Note: the PDK is modified. The flow below ran on ASAP7 with modified .lib files, in which the cells' delays, pin capacitances and power were randomly rescaled. The results are therefore not those of the original ASAP7. The other PDK files (.lef, .gds, wire RC) are unchanged.

[src/rtl/ks_prefix_cell.sv]
// Kogge-Stone prefix combining cell: merges a high (G,P) group with the adjacent low group.
// Latency: purely combinational, zero cycles.
// Backpressure: none; output follows inputs continuously.
//
// Ports:
//   gh, ph : generate/propagate of the more significant group
//   gl, pl : generate/propagate of the less significant, adjacent group
//   g,  p  : combined group generate/propagate
module ks_prefix_cell (
  input  logic gh,
  input  logic ph,
  input  logic gl,
  input  logic pl,
  output logic g,
  output logic p
);

  assign g = gh | (ph & gl);
  assign p = ph & pl;

endmodule

[src/rtl/ks_op_8bit.sv]
// Kogge-Stone parallel-prefix adder with registered {cout,sum} = a + b + cin.
// Latency: 1 clock from operand sampling to sum/cout; new operands accepted every cycle.
// Backpressure: none; no handshake, result of every cycle is registered unconditionally.
//
// Ports:
//   clk  : clock, all state on rising edge
//   rst  : synchronous active-high reset, clears sum/cout
//   a, b : unsigned WIDTH-bit addends
//   cin  : carry-in
//   sum  : registered WIDTH-bit sum
//   cout : registered carry-out from the MSB
module ks_op_8bit #(
  parameter int WIDTH = 8
) (
  input  logic             clk,
  input  logic             rst,
  input  logic [WIDTH-1:0] a,
  input  logic [WIDTH-1:0] b,
  input  logic             cin,
  output logic [WIDTH-1:0] sum,
  output logic             cout
);

  localparam int LEVELS = $clog2(WIDTH);
  // Prefix positions: position 0 is the virtual bit -1 carrying cin, position j is bit j-1.
  localparam int NPOS   = WIDTH + 1;

  // gs/ps[l][j]: group (G,P) at position j after l levels. Unpacked per bit so each
  // element has a single driver.
  logic gs [0:LEVELS][0:NPOS-1];
  logic ps [0:LEVELS][0:NPOS-1];

  logic [WIDTH-1:0] p_bit;
  logic [WIDTH-1:0] carry;
  logic [WIDTH-1:0] sum_nxt;
  logic             cout_nxt;
  logic             cout_p_unused;

  assign p_bit = a ^ b;

  // Level 0: cin is the generate of the virtual bit, which never propagates.
  assign gs[0][0] = cin;
  assign ps[0][0] = 1'b0;

  generate
    genvar gi, lv, j;

    for (gi = 0; gi < WIDTH; gi++) begin : g_init
      assign gs[0][gi+1] = a[gi] & b[gi];
      assign ps[0][gi+1] = p_bit[gi];
    end

    for (lv = 0; lv < LEVELS; lv++) begin : g_level
      for (j = 0; j < NPOS; j++) begin : g_pos
        if (j >= (1 << lv)) begin : g_cell
          ks_prefix_cell u_cell (
            .gh (gs[lv][j]),
            .ph (ps[lv][j]),
            .gl (gs[lv][j - (1 << lv)]),
            .pl (ps[lv][j - (1 << lv)]),
            .g  (gs[lv+1][j]),
            .p  (ps[lv+1][j])
          );
        end else begin : g_buf
          // Group already reaches the virtual bit; pass through.
          assign gs[lv+1][j] = gs[lv][j];
          assign ps[lv+1][j] = ps[lv][j];
        end
      end
    end

    // After LEVELS levels, positions 0..WIDTH-1 span back to bit -1, so position i
    // holds c[i] = G[i-1:-1].
    for (gi = 0; gi < WIDTH; gi++) begin : g_sum
      assign carry[gi]   = gs[LEVELS][gi];
      assign sum_nxt[gi] = p_bit[gi] ^ carry[gi];
    end
  endgenerate

  // The MSB group spans WIDTH+1 positions, one more than LEVELS levels reach, so
  // fold the top bit's own (g,p) onto c[WIDTH-1] with one more cell.
  ks_prefix_cell u_cout (
    .gh (gs[0][WIDTH]),
    .ph (ps[0][WIDTH]),
    .gl (carry[WIDTH-1]),
    .pl (1'b0),
    .g  (cout_nxt),
    .p  (cout_p_unused)
  );

  always_ff @(posedge clk) begin
    if (rst) begin
      sum  <= '0;
      cout <= 1'b0;
    end else begin
      sum  <= sum_nxt;
      cout <= cout_nxt;
    end
  end

endmodule

[config.mk]
export PLATFORM = asap7
export DESIGN_NAME = ks_op_8bit
export DESIGN_NICKNAME = d
export VERILOG_FILES = /design/src/rtl/ks_prefix_cell.sv /design/src/rtl/ks_op_8bit.sv
export SDC_FILE = /design/constraint.sdc
export NUM_CORES = 1
export LEC_CHECK = 0
export BUFFER_PORTS_ARGS = -buffer_cell BUFx2_ASAP7_75t_R
export CORE_AREA = 1 1 5.6 5.8
export CORNER = TC
export CTS_BUF_LIST = BUFx4_ASAP7_75t_R BUFx8_ASAP7_75t_R
export CTS_CLUSTER_DIAMETER = 10
export DETAILED_ROUTE_END_ITERATION = 10
export DIE_AREA = 0 0 6.6 6.8
export PLACE_DENSITY = 0.78
export SLEW_MARGIN = 20
export SYNTH_ARGS = -nofsm -noshare
export SYNTH_HDL_FRONTEND = slang
export SYNTH_SLANG_ARGS = --single-unit
export TC_NLDM_LIB_FILES = /design/modified/asap7sc7p5t_AO_RVT_TT_nldm_211120.lib /design/modified/asap7sc7p5t_INVBUF_RVT_TT_nldm_220122.lib /design/modified/asap7sc7p5t_OA_RVT_TT_nldm_211120.lib /design/modified/asap7sc7p5t_SIMPLE_RVT_TT_nldm_211120.lib /design/modified/asap7sc7p5t_SEQ_RVT_TT_nldm_220123.lib
[constraint.sdc]
# times in ps, capacitances in fF
create_clock -name clk -period 440 [get_ports clk]
set_input_delay 66 -clock clk [delete_from_list [all_inputs] [get_ports clk]]
set_output_delay 66 -clock clk [all_outputs]
set_load 2 [all_outputs]
[asap7_excerpts/config.mk]
# Excerpt of asap7/config.mk
# A value set with ?= is a default, which the design's own settings replace.
export DONT_USE_CELLS          = *x1p*_ASAP7* *xp*_ASAP7*
export DONT_USE_CELLS          += SDF* ICG*
export PLACE_DENSITY ?= 0.60
export MIN_ROUTING_LAYER       ?= M2
export MIN_CLK_ROUTING_LAYER   ?= M4
export MAX_ROUTING_LAYER       ?= M7
[asap7_excerpts/tech.lef]
# Excerpt of asap7/lef/asap7_tech_1x_201209.lef
LAYER M2
  TYPE ROUTING ;
  DIRECTION HORIZONTAL ;
  WIDTH 0.018 ;
  PITCH 0.045 0.036 ;
END M2
LAYER M3
  TYPE ROUTING ;
  DIRECTION VERTICAL ;
  PITCH 0.036 ;
  WIDTH 0.018 ;
END M3
LAYER M4
  TYPE ROUTING ;
  DIRECTION HORIZONTAL ;
  PITCH 0.048 ;
  WIDTH 0.024 ;
END M4
LAYER M5
  TYPE ROUTING ;
  DIRECTION VERTICAL ;
  PITCH 0.048 ;
  WIDTH 0.024 ;
END M5
LAYER M6
  TYPE ROUTING ;
  DIRECTION HORIZONTAL ;
  PITCH 0.064 ;
  WIDTH 0.032 ;
END M6
LAYER M7
  TYPE ROUTING ;
  DIRECTION VERTICAL ;
  PITCH 0.064 ;
  WIDTH 0.032 ;
  TYPE ROUTING ;
  DIRECTION VERTICAL ;
END M7
# Excerpt of asap7/lef/asap7sc7p5t_28_R_1x_220121a.lef
SITE asap7sc7p5t
  CLASS CORE ;
  SIZE 0.054 BY 0.270 ;
END asap7sc7p5t
[asap7_excerpts/setRC.tcl]
# Excerpt of asap7/setRC.tcl
# Resistance in kohm and capacitance in fF, per um of wire. Final timing uses extracted values instead.
set_layer_rc -layer M2 -resistance 4.62311E-02 -capacitance 1.84542E-01
set_layer_rc -layer M3 -resistance 3.63251E-02 -capacitance 1.53955E-01
set_layer_rc -layer M4 -resistance 2.03083E-02 -capacitance 1.89434E-01
set_layer_rc -layer M5 -resistance 1.93005E-02 -capacitance 1.71593E-01
set_layer_rc -layer M6 -resistance 1.18619E-02 -capacitance 1.76146E-01
set_layer_rc -layer M7 -resistance 1.25311E-02 -capacitance 1.47030E-01
set_wire_rc -signal -resistance 3.23151E-02 -capacitance 1.73323E-01
set_wire_rc -clock -resistance 5.13971E-02 -capacitance 1.44549E-01
[asap7_excerpts/modified/cells.lib]
/* modified .lib (not the original values) */
/* Excerpt of the modified library that the flow read. Cells: for some kinds of gate, the type with
   the most total area after synthesis (run 1). It also covers part of the worst setup path after
   synthesis (run 1). Some of that path's arcs have their delay table, with only the index points
   near the path's slews and loads. Where several tables fit an arc's edges, the slowest sets its
   delay; tables that set no delay on this path are left out. The other tables are samples, cut to
   their first index points. Units and nominal conditions, the same in each file, are given once.
   Everything else is left out. */
/* /design/modified/asap7sc7p5t_AO_RVT_TT_nldm_211120.lib (modified) */
library (asap7sc7p5t_AO_RVT_TT_nldm_211120) {
  delay_model : table_lookup;
  capacitive_load_unit (1,ff);
  leakage_power_unit : "1pW";
  time_unit : "1ps";
  voltage_unit : "1V";
  nom_voltage : 0.7;
  lu_table_template (delay_template_7x7_x1) {
    variable_1 : input_net_transition;
    variable_2 : total_output_net_capacitance;
  }
  cell (AO221x1_ASAP7_75t_R) {
    area : 0.1458;
    pin (Y) {
      direction : output;
      function : "(A1 * A2) + (B1 * B2) + (C)";
      max_capacitance : 46.08;
      timing () {
        related_pin : "B1";
        timing_sense : positive_unate;
        timing_type : combinational;
        when : "(A1 * !A2 * B2 * !C)";
        cell_fall (delay_template_7x7_x1) {
          index_1 ("10, 20");
          index_2 ("0.72, 1.44");
          values ( \
            "16.602, 18.715", \
            "18.174, 20.2847" \
          );
        }
      }
    }
    pin (A1) {
      direction : input;
      capacitance : 0.415281;
    }
    pin (A2) {
      direction : input;
      capacitance : 0.385093;
    }
    pin (B1) {
      direction : input;
      capacitance : 0.455696;
    }
    pin (B2) {
      direction : input;
      capacitance : 0.42676;
    }
    pin (C) {
      direction : input;
      capacitance : 0.423859;
    }
  }
  cell (AOI21x1_ASAP7_75t_R) {
    area : 0.11664;
    leakage_power () {
      value : 248.84;
    }
    pin (Y) {
      direction : output;
      function : "(!A1 * !B) + (!A2 * !B)";
      max_capacitance : 23.04;
    }
    pin (A1) {
      direction : input;
      capacitance : 0.979018;
    }
    pin (A2) {
      direction : input;
      capacitance : 0.847694;
    }
    pin (B) {
      direction : input;
      capacitance : 0.998246;
    }
  }
}
/* /design/modified/asap7sc7p5t_INVBUF_RVT_TT_nldm_220122.lib (modified) */
library (asap7sc7p5t_INVBUF_RVT_TT_nldm_211120) {
  lu_table_template (delay_template_7x7_x1) {
    variable_1 : input_net_transition;
    variable_2 : total_output_net_capacitance;
  }
  cell (INVx1_ASAP7_75t_R) {
    area : 0.04374;
    leakage_power () {
      value : 58.321;
    }
    pin (Y) {
      direction : output;
      function : "!A";
      max_capacitance : 46.08;
      timing () {
        related_pin : "A";
        timing_sense : negative_unate;
        timing_type : combinational;
        cell_rise (delay_template_7x7_x1) {
          index_1 ("5, 10");
          index_2 ("0.72, 1.44, 2.88");
          values ( \
            "7.87415, 11.219, 17.7561", \
            "9.91727, 13.2421, 19.7367" \
          );
        }
      }
    }
    pin (A) {
      direction : input;
      capacitance : 0.588932;
    }
  }
}
/* /design/modified/asap7sc7p5t_OA_RVT_TT_nldm_211120.lib (modified) */
library (asap7sc7p5t_OA_RVT_TT_nldm_211120) {
  lu_table_template (delay_template_7x7_x1) {
    variable_1 : input_net_transition;
    variable_2 : total_output_net_capacitance;
  }
  cell (OA211x2_ASAP7_75t_R) {
    area : 0.11664;
    leakage_power () {
      value : 263.02;
    }
    pin (Y) {
      direction : output;
      function : "(A1 * B * C) + (A2 * B * C)";
      max_capacitance : 92.16;
      timing () {
        related_pin : "B";
        timing_sense : positive_unate;
        timing_type : combinational;
        when : "(A1 * A2 * C)";
        cell_fall (delay_template_7x7_x1) {
          index_1 ("5, 10");
          index_2 ("1.44, 2.88");
          values ( \
            "25.9666, 28.9333", \
            "27.2582, 30.2498" \
          );
        }
      }
    }
    pin (A1) {
      direction : input;
      capacitance : 0.47833;
    }
    pin (A2) {
      direction : input;
      capacitance : 0.50657;
    }
    pin (B) {
      direction : input;
      capacitance : 0.385936;
    }
    pin (C) {
      direction : input;
      capacitance : 0.396365;
    }
  }
}
/* /design/modified/asap7sc7p5t_SIMPLE_RVT_TT_nldm_211120.lib (modified) */
library (asap7sc7p5t_SIMPLE_RVT_TT_nldm_211120) {
  lu_table_template (delay_template_7x7_x1) {
    variable_1 : input_net_transition;
    variable_2 : total_output_net_capacitance;
  }
  power_lut_template (power_template_7x7_x1) {
    variable_1 : input_transition_time;
    variable_2 : total_output_net_capacitance;
  }
  cell (AND2x2_ASAP7_75t_R) {
    area : 0.08748;
    leakage_power () {
      value : 203.709;
    }
    pin (Y) {
      direction : output;
      function : "(A * B)";
      max_capacitance : 92.16;
      timing () {
        related_pin : "A";
        timing_sense : positive_unate;
        timing_type : combinational;
        cell_rise (delay_template_7x7_x1) {
          index_1 ("5, 10, 20");
          index_2 ("1.44, 2.88");
          values ( \
            "19.4254, 23.0074", \
            "20.6363, 24.2075", \
            "22.944, 26.5091" \
          );
        }
      }
    }
    pin (A) {
      direction : input;
      capacitance : 0.45916;
    }
    pin (B) {
      direction : input;
      capacitance : 0.500006;
    }
  }
  cell (FAx1_ASAP7_75t_R) {
    area : 0.20412;
    pin (CON) {
      direction : output;
      function : "(!A * !B) + (!A * !CI) + (!B * !CI)";
      max_capacitance : 46.08;
      timing () {
        related_pin : "B";
        timing_sense : negative_unate;
        timing_type : combinational;
        when : "(A * !CI)";
        cell_fall (delay_template_7x7_x1) {
          index_1 ("10, 20, 40");
          index_2 ("1.44, 2.88");
          values ( \
            "19.5884, 27.1802", \
            "22.5468, 30.2098", \
            "28.2571, 36.0654" \
          );
        }
      }
    }
    pin (SN) {
      direction : output;
      function : "(A * B * !CI) + (A * !B * CI) + (!A * B * CI) + (!A * !B * !CI)";
      max_capacitance : 46.08;
      timing () {
        related_pin : "CI";
        timing_sense : positive_unate;
        timing_type : combinational;
        when : "(!A * B)";
        cell_fall (delay_template_7x7_x1) {
          index_1 ("10, 20");
          index_2 ("0.72, 1.44");
          values ( \
            "34.5999, 47.1543", \
            "37.2365, 49.7751" \
          );
        }
      }
    }
    pin (A) {
      direction : input;
      capacitance : 1.79042;
    }
    pin (B) {
      direction : input;
      capacitance : 1.95678;
    }
    pin (CI) {
      direction : input;
      capacitance : 1.46457;
    }
  }
  cell (MAJx2_ASAP7_75t_R) {
    area : 0.13122;
    leakage_power () {
      value : 304.794;
    }
    pin (Y) {
      direction : output;
      function : "(A * B) + (A * C) + (B * C)";
      max_capacitance : 92.16;
      timing () {
        related_pin : "C";
        timing_sense : positive_unate;
        timing_type : combinational;
        when : "(!A * B)";
        cell_fall (delay_template_7x7_x1) {
          index_1 ("5, 10, 20, 40");
          index_2 ("1.44, 2.88, 5.76");
          values ( \
            "24.6634, 27.8951, 33.2228", \
            "26.1419, 29.3776, 34.7046", \
            "28.7616, 31.9981, 37.3245", \
            "33.5078, 36.7341, 42.0769" \
          );
        }
      }
      internal_power () {
        related_pin : "C";
        when : "(!A * B)";
        rise_power (power_template_7x7_x1) {
          index_1 ("5, 10");
          index_2 ("1.44, 2.88, 5.76");
          values ( \
            "0.0917014, 0.0960806, 0.101313", \
            "0.0885326, 0.0930825, 0.0986864" \
          );
        }
      }
    }
    pin (A) {
      direction : input;
      capacitance : 0.585666;
    }
    pin (B) {
      direction : input;
      capacitance : 1.10516;
    }
    pin (C) {
      direction : input;
      capacitance : 0.93983;
    }
  }
  cell (NOR2x1_ASAP7_75t_R) {
    area : 0.08748;
    leakage_power () {
      value : 132.942;
    }
    pin (Y) {
      direction : output;
      function : "(!A * !B)";
      max_capacitance : 46.08;
      timing () {
        related_pin : "A";
        timing_sense : negative_unate;
        timing_type : combinational;
        cell_rise (delay_template_7x7_x1) {
          index_1 ("20, 40");
          index_2 ("0.72, 1.44, 2.88");
          values ( \
            "11.5903, 14.3591, 19.2741", \
            "14.3914, 17.7267, 23.5218" \
          );
        }
      }
    }
    pin (A) {
      direction : input;
      capacitance : 1.04141;
    }
    pin (B) {
      direction : input;
      capacitance : 1.05787;
    }
  }
  cell (OR2x2_ASAP7_75t_R) {
    area : 0.08748;
    leakage_power () {
      value : 205.755;
    }
    pin (Y) {
      direction : output;
      function : "(A) + (B)";
      max_capacitance : 92.16;
      timing () {
        related_pin : "A";
        timing_sense : positive_unate;
        timing_type : combinational;
        cell_rise (delay_template_7x7_x1) {
          index_1 ("5, 10");
          index_2 ("1.44, 2.88");
          values ( \
            "15.139, 17.8995", \
            "16.5825, 19.356" \
          );
        }
      }
    }
    pin (A) {
      direction : input;
      capacitance : 0.587792;
    }
    pin (B) {
      direction : input;
      capacitance : 0.604086;
    }
  }
  cell (XOR2x2_ASAP7_75t_R) {
    area : 0.16038;
    leakage_power () {
      value : 435.517;
    }
    pin (Y) {
      direction : output;
      function : "(A * !B) + (!A * B)";
      max_capacitance : 92.16;
      timing () {
        related_pin : "A";
        timing_sense : positive_unate;
        timing_type : combinational;
        when : "!B";
        cell_rise (delay_template_7x7_x1) {
          index_1 ("5, 10");
          index_2 ("1.44, 2.88");
          values ( \
            "23.7412, 27.7677", \
            "24.9845, 29.0082" \
          );
        }
      }
      internal_power () {
        related_pin : "B";
        when : "!A";
        rise_power (power_template_7x7_x1) {
          index_1 ("5, 10");
          index_2 ("1.44, 2.88, 5.76");
          values ( \
            "0.184195, 0.189955, 0.197319", \
            "0.181588, 0.187667, 0.195133" \
          );
        }
      }
    }
    pin (A) {
      direction : input;
      capacitance : 0.84717;
    }
    pin (B) {
      direction : input;
      capacitance : 0.894269;
    }
  }
}
/* /design/modified/asap7sc7p5t_SEQ_RVT_TT_nldm_220123.lib (modified) */
library (asap7sc7p5t_SEQ_RVT_TT_nldm_220123) {
  lu_table_template (delay_template_7x7) {
    variable_1 : input_net_transition;
    variable_2 : total_output_net_capacitance;
  }
  power_lut_template (passive_power_template_7x1) {
    variable_1 : input_transition_time;
  }
  cell (DFFHQNx1_ASAP7_75t_R) {
    area : 0.2916;
    leakage_power () {
      value : 211.358;
    }
    pin (QN) {
      direction : output;
      function : "IQN";
      max_capacitance : 46.08;
      timing () {
        related_pin : "CLK";
        timing_sense : non_unate;
        timing_type : rising_edge;
        cell_rise (delay_template_7x7) {
          index_1 ("5, 10, 20");
          index_2 ("0.72, 1.44");
          values ( \
            "35.6331, 39.3365", \
            "36.9446, 40.6522", \
            "39.4209, 43.1295" \
          );
        }
      }
    }
    pin (CLK) {
      direction : input;
      capacitance : 0.417768;
      internal_power () {
        when : "(!D * !QN)";
        fall_power (passive_power_template_7x1) {
          index_1 ("5, 10, 20");
          values ( \
            "0.350041, 0.347947, 0.344349" \
          );
        }
      }
    }
    pin (D) {
      direction : input;
      capacitance : 0.491763;
    }
    ff (IQN,IQNN) {
      clocked_on : "CLK";
      next_state : "!D";
    }
  }
}
Results with the modified .lib:
Use of the excerpt's cells after synthesis (run 1)
Cells by type: DFFHQNx1 (number 9, total area 2.624 um^2); XOR2x2 (number 7, total area 1.123 um^2); MAJx2 (number 7, total area 0.919 um^2); AND2x2 (number 8, total area 0.700 um^2); INVx1 (number 13, total area 0.569 um^2); FAx1 (number 2, total area 0.408 um^2); NOR2x1 (number 3, total area 0.262 um^2); OR2x2 (number 3, total area 0.262 um^2); AOI21x1 (number 2, total area 0.233 um^2); AO221x1 (number 1, total area 0.146 um^2); OA211x2 (number 1, total area 0.117 um^2); other types (8) (number 10, total area 1.298 um^2); all cells (number 66, total area 8.661 um^2).

Slew, load and delay along the worst setup path after synthesis (run 1)
No wires, ideal clock.

Path type: input to register. Input arrival: 66.0 ps.

Arc by arc: INVx1 (pins A -> Y, edge in and out fall -> rise, input transition 0.0 ps, fanout 1, load capacitance 1.96 fF, cell delay 11.6 ps, output arrival 77.6 ps); FAx1 (pins B -> CON, edge in and out rise -> fall, input transition 21.6 ps, fanout 2, load capacitance 1.83 fF, cell delay 25.1 ps, output arrival 102.7 ps); MAJx2 (pins C -> Y, edge in and out fall -> fall, input transition 33.4 ps, fanout 2, load capacitance 1.43 fF, cell delay 31.9 ps, output arrival 134.6 ps); AO221x1 (pins B1 -> Y, edge in and out fall -> fall, input transition 11.1 ps, fanout 1, load capacitance 0.38 fF, cell delay 15.8 ps, output arrival 150.4 ps); OA211x2 (pins B -> Y, edge in and out fall -> fall, input transition 5.9 ps, fanout 2, load capacitance 1.79 fF, cell delay 26.9 ps, output arrival 177.3 ps); MAJx2 (pins C -> Y, edge in and out fall -> fall, input transition 12.4 ps, fanout 1, load capacitance 0.94 fF, cell delay 25.6 ps, output arrival 202.9 ps); MAJx2 (pins C -> Y, edge in and out fall -> fall, input transition 9.6 ps, fanout 1, load capacitance 1.46 fF, cell delay 26.1 ps, output arrival 229.0 ps); FAx1 (pins CI -> SN, edge in and out fall -> fall, input transition 11.2 ps, fanout 1, load capacitance 1.04 fF, cell delay 40.5 ps, output arrival 269.5 ps); NOR2x1 (pins A -> Y, edge in and out fall -> rise, input transition 28.0 ps, fanout 1, load capacitance 0.49 fF, cell delay 11.8 ps, output arrival 281.3 ps).

Data arrival time: 281.3 ps. Data required time: 424.8 ps. Path slack: 143.5 ps.

Results with the modified .lib:
==> results of run 1 <==
-- per-stage QoR --
| step | total power (uW) | hold WS [ps] |
|---|---|---|
| global placement | 43.2 | 82.1 |
| global route | 61.0 | 37.9 |
| floorplan | 36.4 | 60.8 |
| CTS | 59.0 | 38.0 |
| detailed placement | 43.5 | 82.5 |
| finish | 58.4 | 38.1 |
-- state kept, by name, summed over array words and instances (netlist names) --
signal / cells
sum: 8
cout: 1
-- layout make-up --
type,instances,area [sq um]
Fill cell,121,8.85
Multi-Input combinational cell,44,5.47
Clock buffer,3,0.306
Sequential cell,9,2.62
Tap cell,34,0.991
Inverter,13,0.569
Clock inverter,1,0.0437
Timing Repair Buffer,27,1.97
-- critical path, stage by stage --
cell	delay, ps
BUFx2	16
INVx1	16
FAx1	27
MAJx2	33
AO221x1	17
OA211x2	27
MAJx2	26
MAJx2	26
FAx1	42
NOR2x1	13
-- cells by family (layout without fill, tap and decap cells) --
family,after synthesis,in the layout,share of synthesized area
AOI/OAI and AO/OA,8,8,0.109
buffers and inverters,13,44,0.0657
xor gates and xnor gates,11,11,0.205
and+or+nand+nor,16,16,0.163
DFF,9,9,0.303
adders and majority gates,9,9,0.153
-- per-layer routing --
metal,up-vias,GRT usage,wire length [um]
M4,18,0.0200,16
M6,0,0,0
M7,-,0,0
M2,271,0.0496,32
M5,0,0.0402,18
M3,31,0.0764,53
M1,265,-,-
-- Yosys cell counts --
cell / instances
AO21x1: 1
MAJx2: 7
AND4x1: 1
XOR2x2: 7
OA211x2: 1
AOI21x1: 2
AO22x1: 1
OAI21x1: 1
XNOR2x2: 3
AND2x2: 8
NOR2x1: 3
OR3x1: 1
AO32x1: 1
OR2x2: 3
DFFHQNx1: 9
INVx1: 13
FAx1: 2
AO221x1: 1
XOR2x1: 1
-- cell usage in the layout, fill, tap and decap left out, types with 2 or more instances in the layout --
master and count:
FAx1 2, BUFx4 3, MAJx2 7, AND2x2 8, INVx1 14, XNOR2x2 3, AOI21x1 2, DFFHQNx1 9
BUFx2 27, NOR2x1 3, OR2x2 3, XOR2x2 7
-- power by group through the flow --
stage	Clock [uW]	Sequential, uW	Combinational (uW)
detailed placement	0	18.5	25.0
global placement	0	18.5	24.7
floorplan	0	18.5	17.9
finish	15.5	18.1	24.8
CTS	15.8	18.1	25.0
global route	16.7	18.2	26.2
-- how the worst max path moves through the flow --
| stage | to | slack, ps | depth (start not counted) |
|---|---|---|---|
| finish | sum[7]$_SDFF_PP0_ | 163 | 10 |
| global route | sum[7]$_SDFF_PP0_ | 152 | 10 |
| CTS | sum[7]$_SDFF_PP0_ | 162 | 10 |
| detailed placement | sum[7]$_SDFF_PP0_ | 114 | 10 |
| global placement | sum[7]$_SDFF_PP0_ | 119 | 10 |
| floorplan | sum[7]$_SDFF_PP0_ | 143 | 9 |
==> flow_summary.yaml, run 1 <==
floorplan:
  initial_core_util: 0.416
  die_w_um: 6.60
  pin_count: 28
  core-area_sq_um: 20.8
  die_y_um: 6.80
  num_rows: 17
  dieArea_sq_um: 44.9
sta:
  final.period_utilization: 0.630
  setup_tns_ps: 0
  relSlewSlack: 0.848
  setup_ws_ps: 163
  drv_slew: 0
  hold_viol: 0
  final.min_clock_period_ps: 277
  worst_slew_pin_slew_ps: 48.6
  max_freq_mhz: 3610
  rsz0062_at_grt: "no"
  setup_violations: 0
placement:
  dpl-instance-area_sq_um: 11.6
  portBuffers: 27
  dp_hpwl_um: 114
  pre_cts_slack_ps: 114
  gp_congestion: 0.480
  dp_cells: 127
min_path:
  whs_path_depth: 2
  hold_path.class: "in2reg"
  hold_start: "rst"
  whs_endpoint: "sum[6]$_SDFF_PP0_"
clock_network:
  clk_path_buf_depth: 2
  cts_setup_buffers: 0
  clkSinkCount: 9
  h-tree-depth: 1
  cts.root.buffer_cell: "BUFx4"
  cts_hold_buf: 0
  post_cts_resized: 0
  clk_pin_slew_ps: 12
  cts_tree: "built"
  cts-buffers-inserted: 3
pwr:
  leakagePower_uw: 0.0120
  powerDensity_mw_per_mm2: 4870
  comb_power_share: 0.424
  clkPwrFrac: 0.265
  internal_power_uw: 38.4
  vdd_drop_max_mv: 1.57
  power_switching_uw: 19.9
  seq_power_share: 0.311
  swShare: 0.341
global_route:
  grt_max_degree: 6
  grt_usage: 0.0373
  overflow: 0
  grt_pass1_vias: 614
  grt_pass1_wl_um: 207
layout:
  antenna_cells: 0
  final_area_sq_um: 12.0
  fin_util: 0.575
  syn_to_final_growth_pct: 38.2
  stdcell_count: 131
  final_net_count: 119
  drive_above_1_share: 0.608
logic_synthesis:
  synth.area.top_cells: "DFFHQNx1 (30%), XOR2x2 (13%), MAJx2 (11%), AND2x2 (8.1%), INVx1 (6.6%)"
  synth_area_per_cell_sq_um: 0.131
  ys_seq_area_frac: 0.303
  ys_ff_latch: 9
  syn-num-nets: 87
  netlist_area_sq_um: 8.66
  yosysWarnings: 1
  synth_top_area_frac: 0.303
  netlist_instances: 66
  synth.largest_area_cell: "DFFHQNx1"
  synth_cell_types: 19
job:
  cap_violations: 0
worst_setup_path:
  arrival_ps: 310
  startpoint: "b[0]"
  cp-start-kind: "input pin"
  worstSetupPathType: "in2reg"
  cp_max_fo: 2
  worst_ep_required_time_ps: 472
  endpoint_kind: "register"
route:
  ant_nets: 0
  drt_drc_violations_left: 0
  routed_wl_um: 120
  drt_iter0_drc: 4
  avgRoutedWirePerCell_um: 0.916
  drtPass1Iterations: 2
  avgViaCountPerCell: 4.47
  vias: 585
status:
  status: "finished clean"
Note: power is estimated with default switching activity, not from simulation.
==> run 2: changes to the inputs <==
- ABC_AREA: unset -> 1
- CORE_AREA: 1 1 5.6 5.8 -> 1 1 6.4 6.6
- DIE_AREA: 0 0 6.6 6.8 -> 0 0 7.4 7.6
- PLACE_DENSITY: 0.78 -> 0.73
- clock period: 440 -> 270 ps (I/O delays scaled with it)
Results with the modified .lib:
==> run 2 against run 1 <==
Compared with the run above:
- final area up 26%
- count of clock-buffer cells in the layout unchanged
- die area is 25% higher
- global-route usage grew 0.48 points
- critical path type unchanged
- sequential cell count did not move
- wire length increased by 33%
- combinational power up 89%
- power up 73%
- via count rose by 41%
- critical path depth unchanged
- utilization shrank 5.4 points
- non-clock buffer count stayed put
==> flow_summary.yaml, run 2 <==
route:
  vias: 824
  avgRoutedWirePerCell_um: 0.888
  routed_wl_um: 159
  ant_nets: 0
  drt_iter0_drc: 16
  drtPass1Iterations: 3
  avgViaCountPerCell: 4.60
  drt_drc_violations_left: 0
job:
  cap_violations: 0
logic_synthesis:
  synth_area_per_cell_sq_um: 0.107
  ys_seq_area_frac: 0.225
  syn-num-nets: 130
  ys_ff_latch: 9
  synth.largest_area_cell: "DFFHQNx1"
  synth_comb_area_leader: "simple AND/OR/NAND/NOR gates"
  ys.flop_type: "DFFHQNx1"
  yosys.area_share.simple: 0.313
  synth.area.top_cells: "DFFHQNx1 (23%), NAND2x1 (14%), AOI21x1 (11%), OAI21x1 (8.0%), INVx1 (7.9%)"
  synth.most_common_cell: "INVx1"
  netlist_area_sq_um: 11.6
  synth_compound_area_frac: 0.264
  netlist_instances: 109
  netlist_top_cells_count: "INVx1 (21), NAND2x1 (18), AOI21x1 (11)"
  synth_top_area_frac: 0.225
  synthAdderAreaFrac: 0.0350
  yosysWarnings: 1
  synthXorXnorAreaFrac: 0.0300
  async_reset_ff_frac: 0
  synth_cell_types: 20
layout:
  num-fill-cells: 170
  final_common_cell: "BUFx2"
  largest-register: "sum"
  antenna_cells: 0
  final_net_count: 161
  final_cell_mix: "BUFx2 (27), INVx1 (22), NAND2x1 (18), AOI21x1 (11), NOR2x1 (10)"
  syn_to_final_growth_pct: 29.2
  stdcell_count: 179
  largest_reg_flops: 8
  reg.largest.list: "sum (8), cout (1)"
  drive_above_1_share: 0.360
  final_area_sq_um: 15.0
sta:
  setup_tns_ps: 0
  final.min_clock_period_ps: 193
  max_freq_mhz: 5180
  hold_viol: 0
  setup_violations: 0
  drv_slew: 0
  final.period_utilization: 0.715
  relSlewSlack: 0.797
  worst_slew_pin_slew_ps: 65.1
  rsz0062_at_grt: "no"
  hold_slack_ps: 15.5
global_route:
  grt_max_degree: 8
  overflow: 0
  grt_pass1_wl_um: 307
  grt_pass1_vias: 896
  grt_usage: 0.0421
clock_network:
  h-tree-depth: 1
  cts_setup_buffers: 0
  clk_pin_slew_ps: 12
  cts-buffers-inserted: 3
  clkSinkCount: 9
  cts_hold_buf: 0
  cts.root.buffer_cell: "BUFx4"
  cts_tree: "built"
  post_cts_resized: 0
  clk_path_buf_depth: 2
worst_setup_path:
  worst_ep_required_time_ps: 302
  arrival_ps: 226
  endpoint_kind: "register"
  worstSetupPathType: "in2reg"
  cp-start-kind: "input pin"
  cp_max_fo: 3
floorplan:
  core-area_sq_um: 28.9
  die_y_um: 7.60
  pin_count: 28
  initial_core_util: 0.404
  dieArea_sq_um: 56.2
  num_rows: 20
  die_w_um: 7.40
min_path:
  whs_endpoint: "sum[6]$_SDFF_PP0_"
  hold_path.class: "in2reg"
  whs_path_depth: 2
  hold_start: "rst"
pwr:
  report.power.total_uw: 101
  powerDensity_mw_per_mm2: 6710
  vdd_drop_max_mv: 3.15
  leakagePower_uw: 0.0152
status:
  status: "finished clean"
placement:
  gp_congestion: 0.461
  portBuffers: 27
  dp_hpwl_um: 159
  dpl-instance-area_sq_um: 14.7
  dp_cells: 175
## run 2: cell count changes in the layout (fill, tap and decap cells not counted), moves of 8 or more
| cell | delta |
|---|---|
| INVx1 | +8 |
| INVx2 | +8 |
| AOI21x1 | +9 |
| NAND2x1 | +18 |
## run 2: routing by layer
layer	track usage	routed length, um	part of all wire
M7	0	0	0
M6	0	0	0
M5	0.0284	12	0.075
M4	0.0288	24	0.15
M3	0.0748	68	0.43
M2	0.0782	53	0.33
## run 2: worst max-delay path by stage
stage          cells past startpoint  slack (ps)                end  start
3_5_place_dp                      10          28  sum[7]$_SDFF_PP0_   b[0]
4_1_cts                           10          76  sum[7]$_SDFF_PP0_   b[0]
6_report                          10          77  sum[7]$_SDFF_PP0_   b[0]
5_1_grt                           10          67  sum[7]$_SDFF_PP0_   b[0]
3_3_place_gp                      10          34  sum[7]$_SDFF_PP0_   b[0]
2_1_floorplan                      9          62  sum[7]$_SDFF_PP0_   b[0]
## run 2: cell type report
cell class | count | area, sq um | area share
sequential | 9 | 2.62 | 0.174
inverter | 30 | 1.46 | 0.0969
clock buffer | 3 | 0.306 | 0.0203
tap | 40 | 1.17 | 0.0775
clock inverter | 1 | 0.0437 | 0.00291
multi-input combinational | 69 | 7.48 | 0.497
timing repair buffer | 27 | 1.97 | 0.131
## run 2: cell families after synthesis
group,Yosys count
xor gates and xnor gates,2
buffers and inverters,31
AOI/OAI and AO/OA,27
adders and majority gates,2
DFF,9
and+or+nand+nor,38
## run 2: through the flow
step                 util  setup slack [ps]
detailed placement  0.509              27.5
global placement    0.509              34.3
global route        0.521              67.0
finish              0.521              76.9
floorplan               -              62.1
CTS                 0.521              75.7
## run 2: critical path, stage by stage
cell and delay (ps):
BUFx2 17, INVx1 16, FAx1 23, INVx1 26, OAI21x1 16, AOI21x1 7, OAI21x1 12, AO21x2 14
FAx1 41, NOR2x1 13
## run 2: power by group
group | switching (uW) | internal [uW]
clock network | 12.1 | 13.4
registers | 1.05 | 27.6
logic | 30.6 | 16.2
total | 43.7 | 57.3
==> run 3: changes to the inputs <==
- PLACE_DENSITY: 0.73 -> 0.76
- clock period: 270 -> 155 ps (I/O delays scaled with it)
Results with the modified .lib:
==> run 3 against run 2 <==
Compared with the run above:
- the flow now finishes with violations (setup timing)
- via count increased by 16%
- die area unchanged
- critical path depth unchanged
- power rose by 94%
- non-clock buffer count increased by 32
- largest cell class unchanged
==> flow_summary.yaml, run 3 (synthesis gave the netlist of run 2 again) <==
route:
  avgViaCountPerCell: 4.51
  drt_iter0_drc: 7
  wl_m2_um: 62
  ant_nets: 0
  vias: 952
  drtPass1Iterations: 2
  drt_drc_violations_left: 0
  m3_length_um: 103
  dr_wl_m4_um: 23
  avgRoutedWirePerCell_um: 0.962
  routed_wl_um: 203
floorplan:
  num_rows: 20
  initial_core_util: 0.404
  die_y_um: 7.60
  core-area_sq_um: 28.9
  pin_count: 28
  die_w_um: 7.40
  dieArea_sq_um: 56.2
pwr:
  comb_power_share: 0.517
  powerDensity_mw_per_mm2: 10700
  internal_power_uw: 113
  swShare: 0.424
  report.power.total_uw: 196
  clkPwrFrac: 0.229
  seq_power_share: 0.255
  leakagePower_uw: 0.0210
  power_switching_uw: 83.2
  vdd_drop_max_mv: 5.91
worst_setup_path:
  worst_ep_required_time_ps: 187
  cp-start-kind: "input pin"
  cp.depth: 10
  critPathBufInv: 3
  critPathTopFamily: "adder cells"
  critPathSlowestCell: "FAx1"
  cp_cell_sequence: "BUFx12f -> INVx8 -> FAx1 -> INVx1 -> OAI21x1 -> AOI21x1 -> OAI21x1 -> AO21x2 -> FAx1 -> NOR2x1"
  endpoint_kind: "register"
  arrival_ps: 191
  worstSetupPathType: "in2reg"
  cp_max_fo: 3
  slowest_delay_ps: 44
global_route:
  m2_usage: 0.0820
  gr-usage-m4: 0.0265
  grt_pass1_vias: 1031
  grt_usage: 0.0508
  grt_pass1_wl_um: 364
  use_m3: 0.109
  overflow: 0
  grt-busiest-layer: "M3"
  grt_max_degree: 8
placement:
  gp_congestion: 0.457
  pre_cts_slack_ps: -67.1
  portBuffers: 27
  dp_cells: 205
  dp_hpwl_um: 198
layout:
  final_common_cell: "BUFx3"
  largest-register: "sum"
  stdcell_count: 211
  syn_to_final_growth_pct: 57.5
  final_net_count: 193
  final_cell_mix: "BUFx3 (31), BUFx2 (25), INVx1 (19), NAND2x1 (18), AOI21x1 (11)"
  reg.largest.list: "sum (8), cout (1)"
  drive_above_1_share: 0.497
  largest_reg_flops: 8
  num-fill-cells: 157
  antenna_cells: 0
sta:
  max_freq_mhz: 6310
  hold_slack_ps: 12.5
  final.period_utilization: 1.02
  setup_ws_ps: -3.55
  hold_viol: 0
  final.min_clock_period_ps: 159
  relSlewSlack: 0.864
  rsz0062_at_grt: "yes"
  drv_slew: 0
  worst_slew_pin_slew_ps: 43.4
  setup_violations: 1
min_path:
  hold_path.class: "in2reg"
  whs_path_depth: 3
clock_network:
  clk_pin_slew_ps: 12
  cts_tree: "built"
  h-tree-depth: 1
  clkSinkCount: 9
  cts-buffers-inserted: 3
  clk_path_buf_depth: 2
  cts.root.buffer_cell: "BUFx4"
status:
  violations: "setup timing"
  status: "finished with violations"
job:
  cap_violations: 0
run 3: cell types whose count changed in the layout (fill, tap and decap cells not counted), sizes merged:
cell	before	now
BUF	30	62
run 3: what timing repair did:
| item | 4_1_cts | 5_1_grt |
|---|---|---|
| hold buffers | 1 | 0 |
| endpoints found under the setup margin | 1 | 1 |
| pin swaps | 6 | 2 |
| resized for setup | 10 | 0 |
| setup buffers | 1 | 0 |
| hold endpoints to repair | 2 | 0 |
run 3: worst paths after layout:
check	start	end	slack, ps
setup / recovery	cin	sum[7]$_SDFF_PP0_	-4
hold / removal	a[7]	sum[7]$_SDFF_PP0_	12
run 3: cell type report:
| cell class | count | area (sq um) | area share |
|---|---|---|---|
| Clock buffer | 3 | 0.306 | 0.0167 |
| Clock inverter | 1 | 0.0437 | 0.00238 |
| Inverter | 30 | 1.63 | 0.0890 |
| Multi-Input combinational cell | 69 | 7.48 | 0.408 |
| Sequential cell | 9 | 2.62 | 0.143 |
| Tap cell | 40 | 1.17 | 0.0636 |
| Timing Repair Buffer | 59 | 5.09 | 0.277 |
run 3: tightest hold or removal path: cells and delay by family:
kind / cells / cell delay [ps]
fa+ha+maj: 1 / 16
buf+inv: 1 / 15
simple gates: 1 / 9
run 3: per-stage QoR:
step,utilization,instance area [sq um],TNS (ps)
after CTS,0.635,18.3,-6.83
after detailed placement,0.606,17.5,-124
after global placement,0.606,17.5,-104
final,0.635,18.3,-3.55
after floorplan,-,11.8,-28.6
after global routing,0.635,18.3,-11.8
run 3: layer usage:
layer / part of all wire / vias up
M2: 0.31 / 461
M3: 0.51 / 35
M4: 0.11 / 13
M1: - / 443
M5: 0.064 / 0
M7: 0 / -
M6: 0 / 0
run 3: power groups by stage:
stage,Clock (uW),Combinational [uW],Sequential (uW)
global route,48.1,107,50.2
floorplan,0,61.0,50.8
detailed placement,0,99.4,51.0
global placement,0,97.2,50.9
finish,44.8,101,49.9
CTS,45.5,103,50.0
